`config.mk`:
```
export PLATFORM = asap7
export DESIGN_NAME = hour_set_12to24
export DESIGN_NICKNAME = d
export VERILOG_FILES = /design/src/rtl/clock_pkg.sv /design/src/rtl/hour_set_12to24_step.sv /design/src/rtl/hour_set_12to24.sv
export SDC_FILE = /design/constraint.sdc
export NUM_CORES = 1
export LEC_CHECK = 0
export ABC_AREA = 0
export BUFFER_PORTS_ARGS = -buffer_cell BUFx2_ASAP7_75t_R
export CAP_MARGIN = 10
export CORE_ASPECT_RATIO = 1.4
export CORE_MARGIN = 0.75
export CORE_UTILIZATION = 62
export CORNER = BC
export CTS_CLUSTER_DIAMETER = 50
export DETAILED_ROUTE_END_ITERATION = 12
export PLACE_DENSITY = 0.93
export RECOVER_POWER = 25
export SYNTH_ARGS = -nofsm -noshare
export SYNTH_HDL_FRONTEND = slang
export SYNTH_SLANG_ARGS = --single-unit
export TNS_END_PERCENT = 10
```
`constraint.sdc`:
```
# times in ps, capacitances in fF
create_clock -name clk -period 660 [get_ports clk]
set_input_delay 99 -clock clk [delete_from_list [all_inputs] [get_ports clk]]
set_output_delay 99 -clock clk [all_outputs]
set_load 2 [all_outputs]
```
`src/rtl/clock_pkg.sv`:
```
// clock_pkg: shared hour FSM states, BCD hour constants and 12/24-hour conversions.
package clock_pkg;
  typedef enum logic [1:0] {IDLE, CAPTURE, EDIT, COMMIT} state_t;
  localparam logic [7:0] H12 = 8'h12;
  localparam logic [7:0] H01 = 8'h01;
  localparam logic [7:0] H00 = 8'h00;
  typedef struct packed {
    logic       pm;
    logic [7:0] hour;
  } h12_t;
  function automatic logic [7:0] bcd2bin(input logic [7:0] h);
    return 8'(h[7:4]) * 8'd10 + 8'(h[3:0]);
  endfunction
  function automatic logic [7:0] bin2bcd(input logic [7:0] b);
    return ((b / 8'd10) << 4) | (b % 8'd10);
  endfunction
  function automatic h12_t bcd_24to12(input logic [7:0] h);
    logic [7:0] b;
    b = bcd2bin(h);
    if (h[7:4] > 4'd9 || h[3:0] > 4'd9 || b > 8'd23) return '{pm: 1'b0, hour: H12};
    if (b == 8'd0) return '{pm: 1'b0, hour: H12};
    if (b < 8'd12) return '{pm: 1'b0, hour: h};
    if (b == 8'd12) return '{pm: 1'b1, hour: H12};
    return '{pm: 1'b1, hour: bin2bcd(b - 8'd12)};
  endfunction
  function automatic logic [7:0] bcd_12to24(input logic [7:0] hour, input logic pm);
    logic [7:0] b;
    b = bcd2bin(hour);
    return bin2bcd(pm ? (b == 8'd12 ? 8'd12 : b + 8'd12) : (b == 8'd12 ? 8'd0 : b));
  endfunction
endpackage

```
`src/rtl/hour_set_12to24_step.sv`:
```
// bcd_hour12_step: one BCD step of a 12-hour value with 12<->1 wrap; inc+dec cancel.
module bcd_hour12_step
  import clock_pkg::*;
(
  input  logic [7:0] hour_i,
  input  logic       inc,
  input  logic       dec,
  output logic [7:0] hour_o
);
  always_comb begin
    hour_o = (inc && !dec) ? (hour_i == H12 ? H01 :
                              hour_i[3:0] == 4'd9 ? {hour_i[7:4] + 4'd1, 4'd0} : hour_i + 8'd1) :
             (dec && !inc) ? (hour_i == H01 ? H12 :
                              hour_i[3:0] == 4'd0 ? {hour_i[7:4] - 4'd1, 4'd9} : hour_i - 8'd1) :
             hour_i;
  end
endmodule

```
`src/rtl/hour_set_12to24.sv`:
```
// hour_set_12to24: edits the hour in 12-hour BCD and commits it back as 24-hour BCD.
module hour_set_12to24
  import clock_pkg::*;
#(
  parameter int REPEAT_DELAY = 50_000_000,
  parameter int REPEAT_RATE  = 10_000_000
) (
  input  logic       clk,
  input  logic       rst_n,
  input  logic       set_mode,
  input  logic       btn_inc,
  input  logic       btn_dec,
  input  logic       btn_ampm,
  input  logic [7:0] cur_hour,
  output logic [7:0] hour12,
  output logic       pm,
  output logic       editing,
  output logic [7:0] hour24,
  output logic       load
);
  state_t     state_q, state_d;
  logic [7:0] hour12_q, hour12_d, hour24_q, hour24_d, step_hour;
  logic       pm_q, pm_d, inc_q, dec_q, ampm_q;
  logic       edit_act, rpt_inc, rpt_dec, step_inc, step_dec;
  h12_t       cap;
  assign edit_act = state_q == EDIT && set_mode;
`ifdef AUTO_REPEAT_EN
  localparam int RMAX = REPEAT_DELAY > REPEAT_RATE ? REPEAT_DELAY : REPEAT_RATE;
  localparam int CW = $clog2(RMAX + 1);
  logic [CW-1:0] cnt_q, cnt_d;
  logic          rep_q, rep_d, held, fire;
  always_comb begin
    held    = edit_act && (btn_inc ^ btn_dec) && ((btn_inc && inc_q) || (btn_dec && dec_q));
    fire    = held && cnt_q == (rep_q ? CW'(REPEAT_RATE - 1) : CW'(REPEAT_DELAY - 1));
    cnt_d   = (held && !fire) ? cnt_q + CW'(1) : '0;
    rep_d   = held && (rep_q || fire);
    rpt_inc = fire && btn_inc;
    rpt_dec = fire && btn_dec;
  end
  always_ff @(posedge clk) begin
    if (!rst_n) begin
      cnt_q <= '0;
      rep_q <= 1'b0;
    end else begin
      cnt_q <= cnt_d;
      rep_q <= rep_d;
    end
  end
`else
  assign rpt_inc = 1'b0;
  assign rpt_dec = 1'b0;
`endif
  assign step_inc = (btn_inc && !inc_q) || rpt_inc;
  assign step_dec = (btn_dec && !dec_q) || rpt_dec;
  bcd_hour12_step u_step (
    .hour_i (hour12_q),
    .inc    (step_inc),
    .dec    (step_dec),
    .hour_o (step_hour)
  );
  always_comb begin
    cap      = bcd_24to12(cur_hour);
    state_d  = (state_q == IDLE && set_mode) ? CAPTURE :
               state_q == CAPTURE ? EDIT :
               (state_q == EDIT && !set_mode) ? COMMIT :
               state_q == COMMIT ? IDLE : state_q;
    hour12_d = state_q == CAPTURE ? cap.hour : edit_act ? step_hour : hour12_q;
    pm_d     = state_q == CAPTURE ? cap.pm : (edit_act && btn_ampm && !ampm_q) ? ~pm_q : pm_q;
    hour24_d = (state_q == EDIT && !set_mode) ? bcd_12to24(hour12_q, pm_q) : hour24_q;
  end
  always_ff @(posedge clk) begin
    if (!rst_n) begin
      state_q  <= IDLE;
      hour12_q <= H12;
      pm_q     <= 1'b0;
      hour24_q <= H00;
      inc_q    <= 1'b0;
      dec_q    <= 1'b0;
      ampm_q   <= 1'b0;
    end else begin
      state_q  <= state_d;
      hour12_q <= hour12_d;
      pm_q     <= pm_d;
      hour24_q <= hour24_d;
      inc_q    <= btn_inc;
      dec_q    <= btn_dec;
      ampm_q   <= btn_ampm;
    end
  end
  assign load    = state_q == COMMIT;
  assign editing = state_q == CAPTURE || state_q == EDIT;
  assign hour12  = hour12_q;
  assign pm      = pm_q;
  assign hour24  = hour24_q;
endmodule

```
* Word-level counts from Yosys, hierarchy flattened
Cells that the tools add are included.
Cells by class: add/subtract/negate cells 8, multipliers 2, magnitude comparators 4, divide/modulo/power cells 4, reduce and logical (&&, ||, !) cells 28, muxes and demuxes 35, equality and inequality tests 8, bitwise gates (word level) 4
Operators with widths (number):
- 8-bit two-way mux | 11
- 9-bit two-way mux | 8
- 8-bit by 4-bit adder with 8-bit output | 2
- 8-bit by 4-bit divider with 8-bit output (second input constant) | 2
- 8-bit by 4-bit equality test with 1-bit output (second input constant) | 2
- 8-bit by 4-bit remainder unit with 8-bit output (second input constant) | 2
- 8-bit bitwise OR | 2
- 4-bit by 3-bit multiplier with 7-bit output (second input constant) | 2
- 1-bit two-way mux | 13
- 1-bit logical AND | 9
- 8-bit by 1-bit adder with 8-bit output (second input constant) | 1
- 8-bit by 4-bit adder with 8-bit output (second input constant) | 1
- 8-bit by 1-bit equality test with 1-bit output (second input constant) | 1
- 8-bit by 5-bit equality test with 1-bit output (second input constant) | 1
- 4-bit > comparator (second input constant) | 2
- 8-bit by 5-bit > comparator with 1-bit output (second input constant) | 1
- 8-bit logical NOT | 1
- 8-bit by 4-bit < comparator with 1-bit output (second input constant) | 1
- 8-bit by 1-bit subtractor with 8-bit output (second input constant) | 1
- 8-bit by 4-bit subtractor with 8-bit output (second input constant) | 1
- 1-bit logical NOT | 6
- 2-bit two-way mux | 3
- 3-bit nonzero test | 2
- 4-bit by 1-bit adder with 4-bit output (second input constant) | 1
- other kinds (12) | 17
Word-level totals: register bits after elaboration 22, output and inout bits 19, bits of input ports 14, word-level logic and storage cells 101

* Depth between registers and ports, before layout
Gate-level depths: netlist (run 1).
depth after elaboration 16, mapped depth 18, mapped depth without buffers 15

* Modules after synthesis
From an unflattened synthesis (run 1), not the netlist that was laid out.
Second synthesis, totals: cell total of the unflattened synthesis 482, area, all modules 54.617 µm²
By module, submodules not included:
- hour_set_12to24 | seq. area each 6.415 µm², area each 47.443 µm², cells each 414, times used 1
- bcd_hour12_step | seq. area each 0.000 µm², area each 7.173 µm², cells each 68, times used 1

* Least setup slack after synthesis (run 1)
Ideal clock, no wire load.
path type reg2reg, start register hour12_q[4], in the netlist hour12[4], end register hour24_q[1], in the netlist hour24[1], slack 175.7 ps, stages on the path, launching flop included 19, arrival time 469.1 ps, buffers on the path 3, required time 644.8 ps, path through DFFHQNx1 BUFx4f BUFx2 OR2x2 FAx1 INVx1 FAx1 OR2x2 BUFx2 AND4x1 AO32x1 OA21x2 OR5x2 NAND2x2 AND5x1 NOR2x1 NAND3x1 XNOR2x1 OA211x2
Between the ends: word-level cells in the longest chain between the ends 7, elaborated cells on any way between the ends 9, classes of those cells add/sub: 2; mul: 1; div: 1; eq/ne: 1; mux: 3; bitwise: 1
RTL lines:
- start: declaration | RTL line hour_set_12to24.sv:22 | logic [7:0] hour12_q, hour12_d, hour24_q, hour24_d, step_hour;
- start signal: assignment | RTL line hour_set_12to24.sv:82 | hour12_q <= hour12_d;
- 4-bit by 3-bit multiplier with 7-bit output * | RTL line clock_pkg.sv:12 | return 8'(h[7:4]) * 8'd10 + 8'(h[3:0]);
- 8-bit by 4-bit adder with 8-bit output * | RTL line clock_pkg.sv:12
- 8-bit by 4-bit adder with 8-bit output / 8-bit by 4-bit equality test with 1-bit output (equally long branches) | RTL line clock_pkg.sv:29 | return bin2bcd(pm ? (b == 8'd12 ? 8'd12 : b + 8'd12) : (b == 8'd12 ? 8'd0 : b));
- 8-bit two-way mux | RTL line clock_pkg.sv:29
- 8-bit two-way mux * | RTL line clock_pkg.sv:29
- 8-bit by 4-bit remainder unit with 8-bit output * | RTL line clock_pkg.sv:15 | return ((b / 8'd10) << 4) | (b % 8'd10);
- 8-bit bitwise OR * | RTL line clock_pkg.sv:15
- end signal: assignment | RTL line hour_set_12to24.sv:84 | hour24_q <= hour24_d;
- end: declaration | RTL line hour_set_12to24.sv:22
Every way passes the cells marked *; elsewhere a longest branch is shown, timed or not. A chain may end at the register's enable or synchronous reset.

* Worst setup path in the final report (run 1)
start input cur_hour[4], end register hour12_q[3], in the netlist hour12[3]
Between the ends: word-level cells in the longest chain between the ends 12, elaborated cells on any way between the ends 30, classes of those cells add/sub: 2; mul: 1; div: 1; order compare: 3; eq/ne: 1; mux: 18; bitwise: 1; reduce/logical: 3
RTL lines:
- start: declaration | RTL line hour_set_12to24.sv:14 | input logic [7:0] cur_hour,
- parallel branches: the longest is 10 deep, another holds 8-bit by 4-bit adder with 8-bit output
- 9-bit two-way mux * | RTL line clock_pkg.sv:21 | if (b == 8'd0) return '{pm: 1'b0, hour: H12};
- 8-bit two-way mux * | RTL line hour_set_12to24.sv:67 | hour12_d = state_q == CAPTURE ? cap.hour : edit_act ? step_hour : hour12_q;
Every way passes the cells marked *. The select of a mux whose other input is x is not followed.

==> impl_metrics.yaml, run 1 <==
status:
  status: "complete, no violations"
sta:
  timing.fmax_mhz: 1684
  rsz0062_at_grt: "false"
  worst_pin_slew_ps: 216.9
  final-hold-violation-count: 0
  drv_slew: 0
  skew_ps: 1.677
  maxSlewHeadroom_pct: 32.23
  setup_ws_ps: 66.07
  period_minus_slack_ps: 593.9
  setup_tns_ps: 0
  setup_violations: 0
  layout_worst_path_cycle_share_pct: 89.99
placement:
  io_buffers: 32
  gp_congestion: 0.5853
  post-dp-hpwl_um: 867.4
  dp_slack_ps: 24.72
hold_path:
  hp-class: "register to register"
detailed_routing:
  first_pass_iters: 4
  routed-via-count: 4511
  drc_errors: 0
  drt-initial-drc-count: 116
  drt-vias-per-instance: 8.128
  ant_nets: 0
  wl_per_cell_um: 1.969
  wl_mm: 1.093
cts:
  cts_setup_buffers: 0
  cts.clk_slew.worst_paths_ps: 19
  ctsResizeCount: 0
  tritoncts: "built"
  clk_latency_ps: 39
  cts_buffers: 3
  clockBufferDepth: 2
  cts_max_level: 1
  clockRootBuffer: "BUFx4"
  cts_sinks: 22
  hold_buffers: 0
logic_synthesis:
  synth_warnings: 1
  synth_area_per_cell_um2: 0.1111
  synth.top_cell.area_share_pct: 12.21
  synth_cells: 473
  synth_top_area_cell: "DFFHQNx1"
  ys_top_cells_by_area: "DFFHQNx1 (12%), AO21x1 (6.8%), AND2x2 (5.8%)"
  yosys_register_bits: 22
  syn-cell-area_um2: 52.53
  synth_fp_nets: 491
  synth_cell_types: 44
  yosysSeqAreaShare_pct: 12.21
  synth_ff_type: "DFFHQNx1"
  async_flop_share_pct: 0
worst_setup_path:
  critPathArrivalTime_ps: 627
  critPathCaptureType: "register"
  worstPathMaxFanout: 13
  crit_family: "adder cells"
  slowest_delay_ps: 150
  path_buf_inv: 3
  cp-start-kind: "input port"
  crit_required_ps: 693
  cp_cell_sequence: "BUFx2 > NAND2x1 > FAx1 > INVx1 > FAx1 > INVx1 > AND2x2 > AO32x1 > AO22x1 > OR4x1 > OA21x2 > OA211x2 > AOI21x1 > AO31x2"
  slowest_stage: "FAx1"
  crit_type: "input port to register"
grt:
  track_usage_pct: 11.47
  grt_max_degree: 24
  overflow: 0
  grt_pass1_vias: 4162
  grt_pass1_wl_mm: 1.797
finish:
  final_nets: 494
  drive_gt1_share_pct: 34.11
  fill_cells: 427
  syn_to_final_growth_pct: 4.163
  mostFrequentLayoutCells: "INVx1 (41), AO21x1 (41), AND2x2 (35)"
  diodes: 0
pwr:
  peakVddDrop_uv: 1914
  power_density_nw_per_um2: 7170
  power.leakage_nw: 36.84
floorplanning:
  num_rows: 40
  io_pins: 33
  chipHeight_um: 12.39
  die_width_um: 9.279
  core_um2: 83.40
  start_util_pct: 62.99
  die-area_um2: 115.0
run:
  cap_violations: 0
==> registers in the layout, summed over array words and instances, names as in the netlist <==
register,flops
hour12,8
hour24,8
state_q,2
ampm_q,1
dec_q,1
inc_q,1
pm,1
==> cell usage after synthesis (2+ instances only) <==
master	n
AO221x1	14
AND2x2	35
XOR2x2	7
FAx1	4
BUFx2	26
OA21x2	23
XNOR2x1	2
BUFx6f	4
AOI211x1	4
MAJx2	3
OR4x1	10
AO21x1	41
XNOR2x2	17
AND4x1	17
NAND3x1	7
DFFHQNx1	22
AOI21x1	15
NOR2x1	16
AO22x1	5
AO31x2	3
AO32x1	8
BUFx3	5
AND3x1	21
AND5x1	6
INVx1	41
OR2x2	9
OR5x1	2
NAND2x1	28
NOR3x1	3
OR3x1	26
OAI21x1	18
OA211x2	19
==> final timing paths <==
kind / from / endpoint / slack, ps / cells past startpoint
hold reg to reg: hour24[7]$_SDFFE_PN0P_ / hour24[7]$_SDFFE_PN0P_ / 42 / 1
hold / removal: hour24[7]$_SDFFE_PN0P_ / hour24[7]$_SDFFE_PN0P_ / 42 / 1
setup / recovery: cur_hour[4] / hour12[3]$_SDFFE_PN0P_ / 66 / 14
setup reg to reg: hour12[4]$_SDFFE_PN1P_ / hour24[1]$_SDFFE_PN0P_ / 128 / 15
==> where the power goes <==
group	internal [mW]	leakage (nW)	total [mW]	switching [mW]
Sequential	0.0583	3.53	0.0695	0.0113
Combinational	0.137	33.0	0.295	0.157
Clock	0.0118	0.277	0.0282	0.0164
Total	0.207	36.8	0.392	0.185
==> layout make-up <==
| type | count | area, µm² | share of cell area (%) |
|---|---|---|---|
| Sequential cell | 22 | 6.415 | 11.72 |
| Clock inverter | 1 | 0.07290 | 0.1332 |
| Clock buffer | 3 | 0.3062 | 0.5596 |
| Inverter | 42 | 1.852 | 3.384 |
| Multi-Input combinational cell | 373 | 41.23 | 75.35 |
| Tap cell | 80 | 2.333 | 4.263 |
| Timing Repair Buffer | 34 | 2.508 | 4.583 |
==> metal layers <==
metal | routed length, µm | part of all wire [%] | GRT usage (%)
M3 | 652 | 60 | 29.97
M2 | 326 | 30 | 20.80
M5 | 35 | 3.2 | 2.639
M6 | 0 | 0 | 0
M4 | 78 | 7.1 | 0.7768
M7 | 0 | 0 | 0
==> cells by family (layout without fill, tap and decap cells) <==
group | count (synthesis) | after routing | synth area share [%]
AO/OA/AOI/OAI | 158 | 158 | 35.11
XOR/XNOR | 26 | 26 | 7.993
buffers and inverters | 78 | 80 | 9.298
adder cells (fa/ha/maj) | 7 | 7 | 2.304
AND/OR/NAND/NOR | 182 | 182 | 33.08
flip-flops | 22 | 22 | 12.21
==> worst reg2reg max path: stages, from the launching register on <==
cell and delay (ps):
DFFHQNx1 79, OR2x2 37, FAx1 16, INVx1 15, FAx1 99, OR2x2 38, AND4x1 24, AO32x1 29
OA21x2 20, OR5x2 41, NAND2x2 24, AND5x1 34, NOR2x1 10, NAND3x1 19, XNOR2x1 19, OA211x2 21
==> metrics by stage <==
step           hold slack (ps)  power [mW]  instance area, µm²  util [%]  std cells
6_report                 41.94      0.3923               54.72     65.61        555
3_3_place_gp             40.38      0.3574               54.34     65.16        551
5_1_grt                  44.26      0.4026               54.72     65.61        555
3_5_place_dp             41.46      0.3620               54.34     65.16        551
4_1_cts                  42.12      0.3889               54.72     65.61        555
2_1_floorplan            39.04      0.3419               52.53         -        473
No activity file was read; power rests on OpenSTA's default activity.
==> inputs of run 2 (changes only) <==
--- a/config.mk
+++ b/config.mk
@@ -8,7 +8,7 @@
 export ABC_AREA = 0
 export BUFFER_PORTS_ARGS = -buffer_cell BUFx2_ASAP7_75t_R
 export CAP_MARGIN = 10
-export CORE_ASPECT_RATIO = 1.4
+export CORE_ASPECT_RATIO = 1.75
 export CORE_MARGIN = 0.75
 export CORE_UTILIZATION = 62
 export CORNER = BC
==> run 2 against run 1 <==
Effect of this change: first-iteration DRC count up 0.86%; register-to-register slack got worse by 4 ps; utilization increased by 1.3 points; critical path depth did not move; non-clock buffer count unchanged; largest power group unchanged; critical path type unchanged; via count down 1.4%; maximum frequency about the same; critical endpoint unchanged; highest routed layer unchanged.
==> impl_metrics.yaml, run 2 (synthesized netlist as in run 1, its figures left out) <==
detailed_routing:
  highest_layer: "M5"
  ant_nets: 0
  dr_wl_m4_um: 75
  wl_mm: 1.126
  drt-vias-per-instance: 7.899
  wl_m2_um: 314
  routed-via-count: 4447
  drc_errors: 0
  first_pass_iters: 4
  wl_m3_um: 695
  drt-initial-drc-count: 117
  wl_per_cell_um: 2.000
worst_setup_path:
  crit_required_ps: 693
  critPathArrivalTime_ps: 627
  r2r_setup_slack_ps: 124
  cp-start-kind: "input port"
  rr_worst_depth: 15
  worstPathMaxFanout: 13
  critPathCaptureType: "register"
  crit_type: "input port to register"
  regToRegStartpoint: "hour12[4]$_SDFFE_PN1P_"
  worstReg2RegEnd: "hour24[1]$_SDFFE_PN0P_"
cts:
  hold_buffers: 0
  cts_max_level: 1
  clockBufferDepth: 2
  clockRootBuffer: "BUFx4"
  tritoncts: "built"
  cts_setup_buffers: 0
  cts_sinks: 22
  ctsResizeCount: 0
  clk_latency_ps: 39
  cts.clk_slew.worst_paths_ps: 18
  cts_buffers: 3
pwr:
  internal_power_mw: 0.2074
  p_sw_share_pct: 47.34
  power_frac_seq_pct: 17.7
  p_comb_share_pct: 75.2
  power.net_switching_mw: 0.1864
  power.leakage_nw: 36.84
  power_density_nw_per_um2: 7166
  pwr-share-clk_pct: 7.1
  finalPower_mw: 0.3938
  peakVddDrop_uv: 1640
finish:
  multiInputGateArea_um2: 41.23
  fill_cells: 426
  utilization_pct: 66.92
  regArea_um2: 6.415
  mostFrequentLayoutCells: "INVx1 (41), AO21x1 (41), AND2x2 (35)"
  stdcell_count: 563
  drive_gt1_share_pct: 34.11
  fin_area_um2: 54.95
  diodes: 0
  syn_to_final_growth_pct: 4.607
  final_nets: 494
grt:
  track_usage_pct: 12.25
  grt_pass1_vias: 4245
  grt_max_degree: 25
  overflow: 0
  grt_pass1_wl_mm: 1.838
floorplanning:
  die_width_um: 8.458
  io_pins: 33
  core_um2: 82.11
  die-area_um2: 115.7
  start_util_pct: 63.97
  chipHeight_um: 13.68
  num_rows: 44
sta:
  timing.fmax_mhz: 1684
  maxSlewHeadroom_pct: 31.62
  setup_violations: 0
  fin_hold_ws_ps: 41.52
  drv_slew: 0
  worst_pin_slew_ps: 218.8
  rsz0062_at_grt: "false"
  setup_tns_ps: 0
  skew_ps: 1.796
  period_minus_slack_ps: 594.0
  setup_ws_ps: 66.02
  layout_worst_path_cycle_share_pct: 90.00
  final-hold-violation-count: 0
hold_path:
  whs_path_depth: 1
  whs_endpoint: "hour24[7]$_SDFFE_PN0P_"
  min-delay-start: "hour24[7]$_SDFFE_PN0P_"
  hp-class: "register to register"
placement:
  placed_area_um2: 54.57
  dp_slack_ps: 25.13
  post-dp-hpwl_um: 900.3
  dp.cells: 559
  io_buffers: 32
  gp_congestion: 0.6263
status:
  status: "complete, no violations"
run:
  cap_violations: 0
## run 2: cell counts in the layout (fill, tap and decap cells not counted)
No cell type changed its count.
## run 2: per-layer routing
| metal | up-vias | track usage [%] |
|---|---|---|
| M7 | - | 0 |
| M6 | 0 | 0 |
| M5 | 0 | 3.481 |
| M4 | 49 | 0.9259 |
| M3 | 307 | 32.20 |
| M2 | 2371 | 20.91 |
| M1 | 1720 | - |
## run 2: cell type report
class | count | share of cell area [%]
Multi-Input combinational cell | 373 | 75.03
Sequential cell | 22 | 11.67
Tap cell | 88 | 4.670
Timing Repair Buffer | 34 | 4.564
Inverter | 42 | 3.370
Clock buffer | 3 | 0.5572
Clock inverter | 1 | 0.1327
## run 2: how the worst max path moves through the flow
stage                            from                      to  depth (start not counted)
3_5_place_dp              cur_hour[4]  hour12[3]$_SDFFE_PN0P_                         14
2_1_floorplan  hour12[4]$_SDFFE_PN1P_  hour24[1]$_SDFFE_PN0P_                         18
6_report                  cur_hour[4]  hour12[3]$_SDFFE_PN0P_                         14
3_3_place_gp              cur_hour[4]  hour12[3]$_SDFFE_PN0P_                         14
5_1_grt                   cur_hour[4]  hour12[3]$_SDFFE_PN0P_                         14
4_1_cts                   cur_hour[4]  hour12[3]$_SDFFE_PN0P_                         14
## run 2: critical path, stage by stage
cell and delay (ps):
BUFx2 26, NAND2x1 23, FAx1 42, INVx1 21, FAx1 149, INVx1 73
AND2x2 37, AO32x1 23, AO22x1 18, OR4x1 35, OA21x2 23, OA211x2 25
AOI21x1 11, AO31x2 17
## run 2: power by group through the flow
stage / clock, mW / combinational [mW] / sequential (mW)
finish: 0.0280 / 0.296 / 0.0697
global route: 0.0289 / 0.305 / 0.0702
CTS: 0.0279 / 0.293 / 0.0696
detailed placement: 0 / 0.292 / 0.0716
global placement: 0 / 0.288 / 0.0714
floorplan: 0 / 0.278 / 0.0637
==> inputs of run 3 (changes only) <==
--- a/config.mk
+++ b/config.mk
@@ -18,5 +18,7 @@
 export RECOVER_POWER = 25
 export SYNTH_ARGS = -nofsm -noshare
 export SYNTH_HDL_FRONTEND = slang
+export SYNTH_HIERARCHICAL = 1
+export SYNTH_MINIMUM_KEEP_SIZE = 0
 export SYNTH_SLANG_ARGS = --single-unit
 export TNS_END_PERCENT = 10
==> run 3 against run 2 <==
Effect of this change: maximum frequency up 7.4%; final cell count up 2.5%; clock power up 11%; clock skew is 0.61 ps higher; critical path depth did not move; die area rose by 3.4%; synthesized cell count rose by 1.9%; sequential share of layout area shrank 0.44 points.
==> impl_metrics.yaml, run 3 <==
detailed_routing:
  routed-via-count: 4593
  drt-initial-drc-count: 186
  ant_nets: 0
  wl_mm: 1.169
  drt-vias-per-instance: 7.960
  drc_errors: 0
  first_pass_iters: 4
  wl_per_cell_um: 2.026
worst_setup_path:
  crit_required_ps: 700
  path_buf_inv: 2
  cp_cell_sequence: "INVx1 > FAx1 > INVx1 > FAx1 > OR4x1 > AO211x2 > OR5x1 > AND2x4 > AO21x1 > NAND2x1 > AO32x1 > AOI221x1 > AND4x1 > OR3x1"
  slowest_stage: "FAx1"
  rr_worst_depth: 14
  crit_family: "simple AND/OR/NAND/NOR gates"
  worstPathMaxFanout: 11
  cp-start-kind: "register"
  cp.depth: 14
  regToRegStartpoint: "hour12[5]$_SDFFE_PN0P_"
  critPathCaptureType: "register"
  slowest_delay_ps: 78
  setup.worst_path.start: "hour12[5]$_SDFFE_PN0P_"
  critPathArrivalTime_ps: 594
  crit_type: "register to register"
cts:
  clockBufferDepth: 2
  ctsResizeCount: 0
  hold_buffers: 0
  tritoncts: "built"
  cts_max_level: 1
  clockRootBuffer: "BUFx4"
  cts_buffers: 3
  cts.clk_slew.worst_paths_ps: 19
  cts_setup_buffers: 0
  clk_latency_ps: 40
  cts_sinks: 22
pwr:
  internal_power_mw: 0.2029
  p_sw_share_pct: 47.49
  p_comb_share_pct: 75.8
  peakVddDrop_uv: 1691
  power_density_nw_per_um2: 6769
  pwr-share-clk_pct: 8.0
  power_frac_seq_pct: 16.2
  power.net_switching_mw: 0.1835
  finalPower_mw: 0.3865
  power.leakage_nw: 38.44
sta:
  rsz0062_at_grt: "false"
  setup_tns_ps: 0
  final-hold-violation-count: 0
  setup_ws_ps: 106.8
  maxSlewHeadroom_pct: 68.01
  drv_slew: 0
  worst_pin_slew_ps: 102.4
  timing.fmax_mhz: 1808
  period_minus_slack_ps: 553.2
  layout_worst_path_cycle_share_pct: 83.81
  setup_violations: 0
  skew_ps: 2.403
logic_synthesis:
  synth.top_cell.area_share_pct: 11.75
  yosysSeqAreaShare_pct: 11.75
  ys_top_cells_by_area: "DFFHQNx1 (12%), AND2x2 (6.2%), AO21x1 (5.6%)"
  synth_cell_types: 49
  async_flop_share_pct: 0
  yosys_register_bits: 22
  synth_warnings: 33
  synth_fp_nets: 500
  synth.top_cells.by_count: "INVx1 (42), AND2x2 (39), AO21x1 (35)"
  synth_cells: 482
  yosys.cell_count.top_type: "INVx1"
  synth_ff_type: "DFFHQNx1"
  synth_area_per_cell_um2: 0.1133
  synth_top_area_cell: "DFFHQNx1"
  syn-cell-area_um2: 54.62
floorplanning:
  io_pins: 33
  die_width_um: 8.594
  num_rows: 45
  die-area_um2: 119.6
  chipHeight_um: 13.92
  start_util_pct: 63.55
  core_um2: 85.95
finish:
  layout_commonest_cell: "INVx1"
  mostFrequentLayoutCells: "INVx1 (42), AND2x2 (39), AO21x1 (35)"
  fill_cells: 457
  syn_to_final_growth_pct: 4.538
  drive_gt1_share_pct: 38.60
  diodes: 0
  stdcell_count: 577
  final_nets: 506
placement:
  gp_congestion: 0.6439
  dp.cells: 573
  io_buffers: 32
  post-dp-hpwl_um: 938.8
  dp_slack_ps: 110.2
grt:
  overflow: 0
  grt_max_degree: 22
  grt_pass1_vias: 4281
  grt_util_m4_pct: 0.9140
  track_usage_pct: 11.85
  top_usage_layer: "M3"
  use_m3_pct: 31.26
  grt_pass1_wl_mm: 1.896
  m2_usage_pct: 19.50
status:
  status: "complete, no violations"
hold_path:
  min-delay-start: "hour24[7]$_SDFFE_PN0P_"
  whs_path_depth: 1
  hp-class: "register to register"
run:
  cap_violations: 0
-- run 3: changes by cell type in the layout (fill, tap and decap cells not counted), moves of 4 or more --
cell and change:
OAI21x1 -12, AND4x1 -9, AO21x1 -6, AO221x1 -5, NOR2x1 +5, OAI22x1 +5
OR2x2 +5, AND2x2 +4, AOI221x1 +4, OA21x2 +4, OA31x2 +4, OR5x1 +4
-- run 3: metrics by stage --
step	instance area (µm²)	hold WS (ps)	utilization [%]
floorplan	54.62	40.50	-
global placement	56.67	42.28	65.94
detailed placement	56.67	42.84	65.94
CTS	57.10	43.86	66.43
global route	57.10	46.98	66.43
finish	57.10	43.82	66.43
-- run 3: per-layer routing --
metal  part of all wire, %  routed length [µm]
M2                      26                 309
M3                      61                 714
M4                     7.5                  88
M5                     4.8                  56
M6                       0                   0
M7                       0                   0
-- run 3: logic make-up after synthesis --
logic type	after synthesis	synth area share [%]
adders and majority gates	7	2.216
AOI/OAI and AO/OA	154	34.89
and+or+nand+nor	199	34.70
buffers and inverters	75	8.996
xor gates and xnor gates	25	7.448
DFF	22	11.75
-- run 3: final cells by class --
type                       count  area [µm²]  area share, %
multi-input combinational    385       43.29          75.82
inverter                      42       1.837          3.218
tap                           90       2.624          4.597
clock buffer                   4      0.4228         0.7406
sequential                    22       6.415          11.24
timing repair buffer          34       2.508          4.392
-- run 3: worst paths after layout --
path                            end  slack, ps
min          hour24[7]$_SDFFE_PN0P_         44
max          hour24[1]$_SDFFE_PN0P_        107
max reg2reg  hour24[1]$_SDFFE_PN0P_        107
min reg2reg  hour24[7]$_SDFFE_PN0P_         44
-- run 3: power groups by stage --
stage                     Sequential (mW)  Combinational (mW)  Clock [mW]
after floorplan                    0.0610               0.273           0
after global placement             0.0643               0.284           0
after detailed placement           0.0644               0.288           0
after CTS                          0.0625               0.289      0.0313
after global routing               0.0629               0.302      0.0325
final                              0.0625               0.293      0.0311
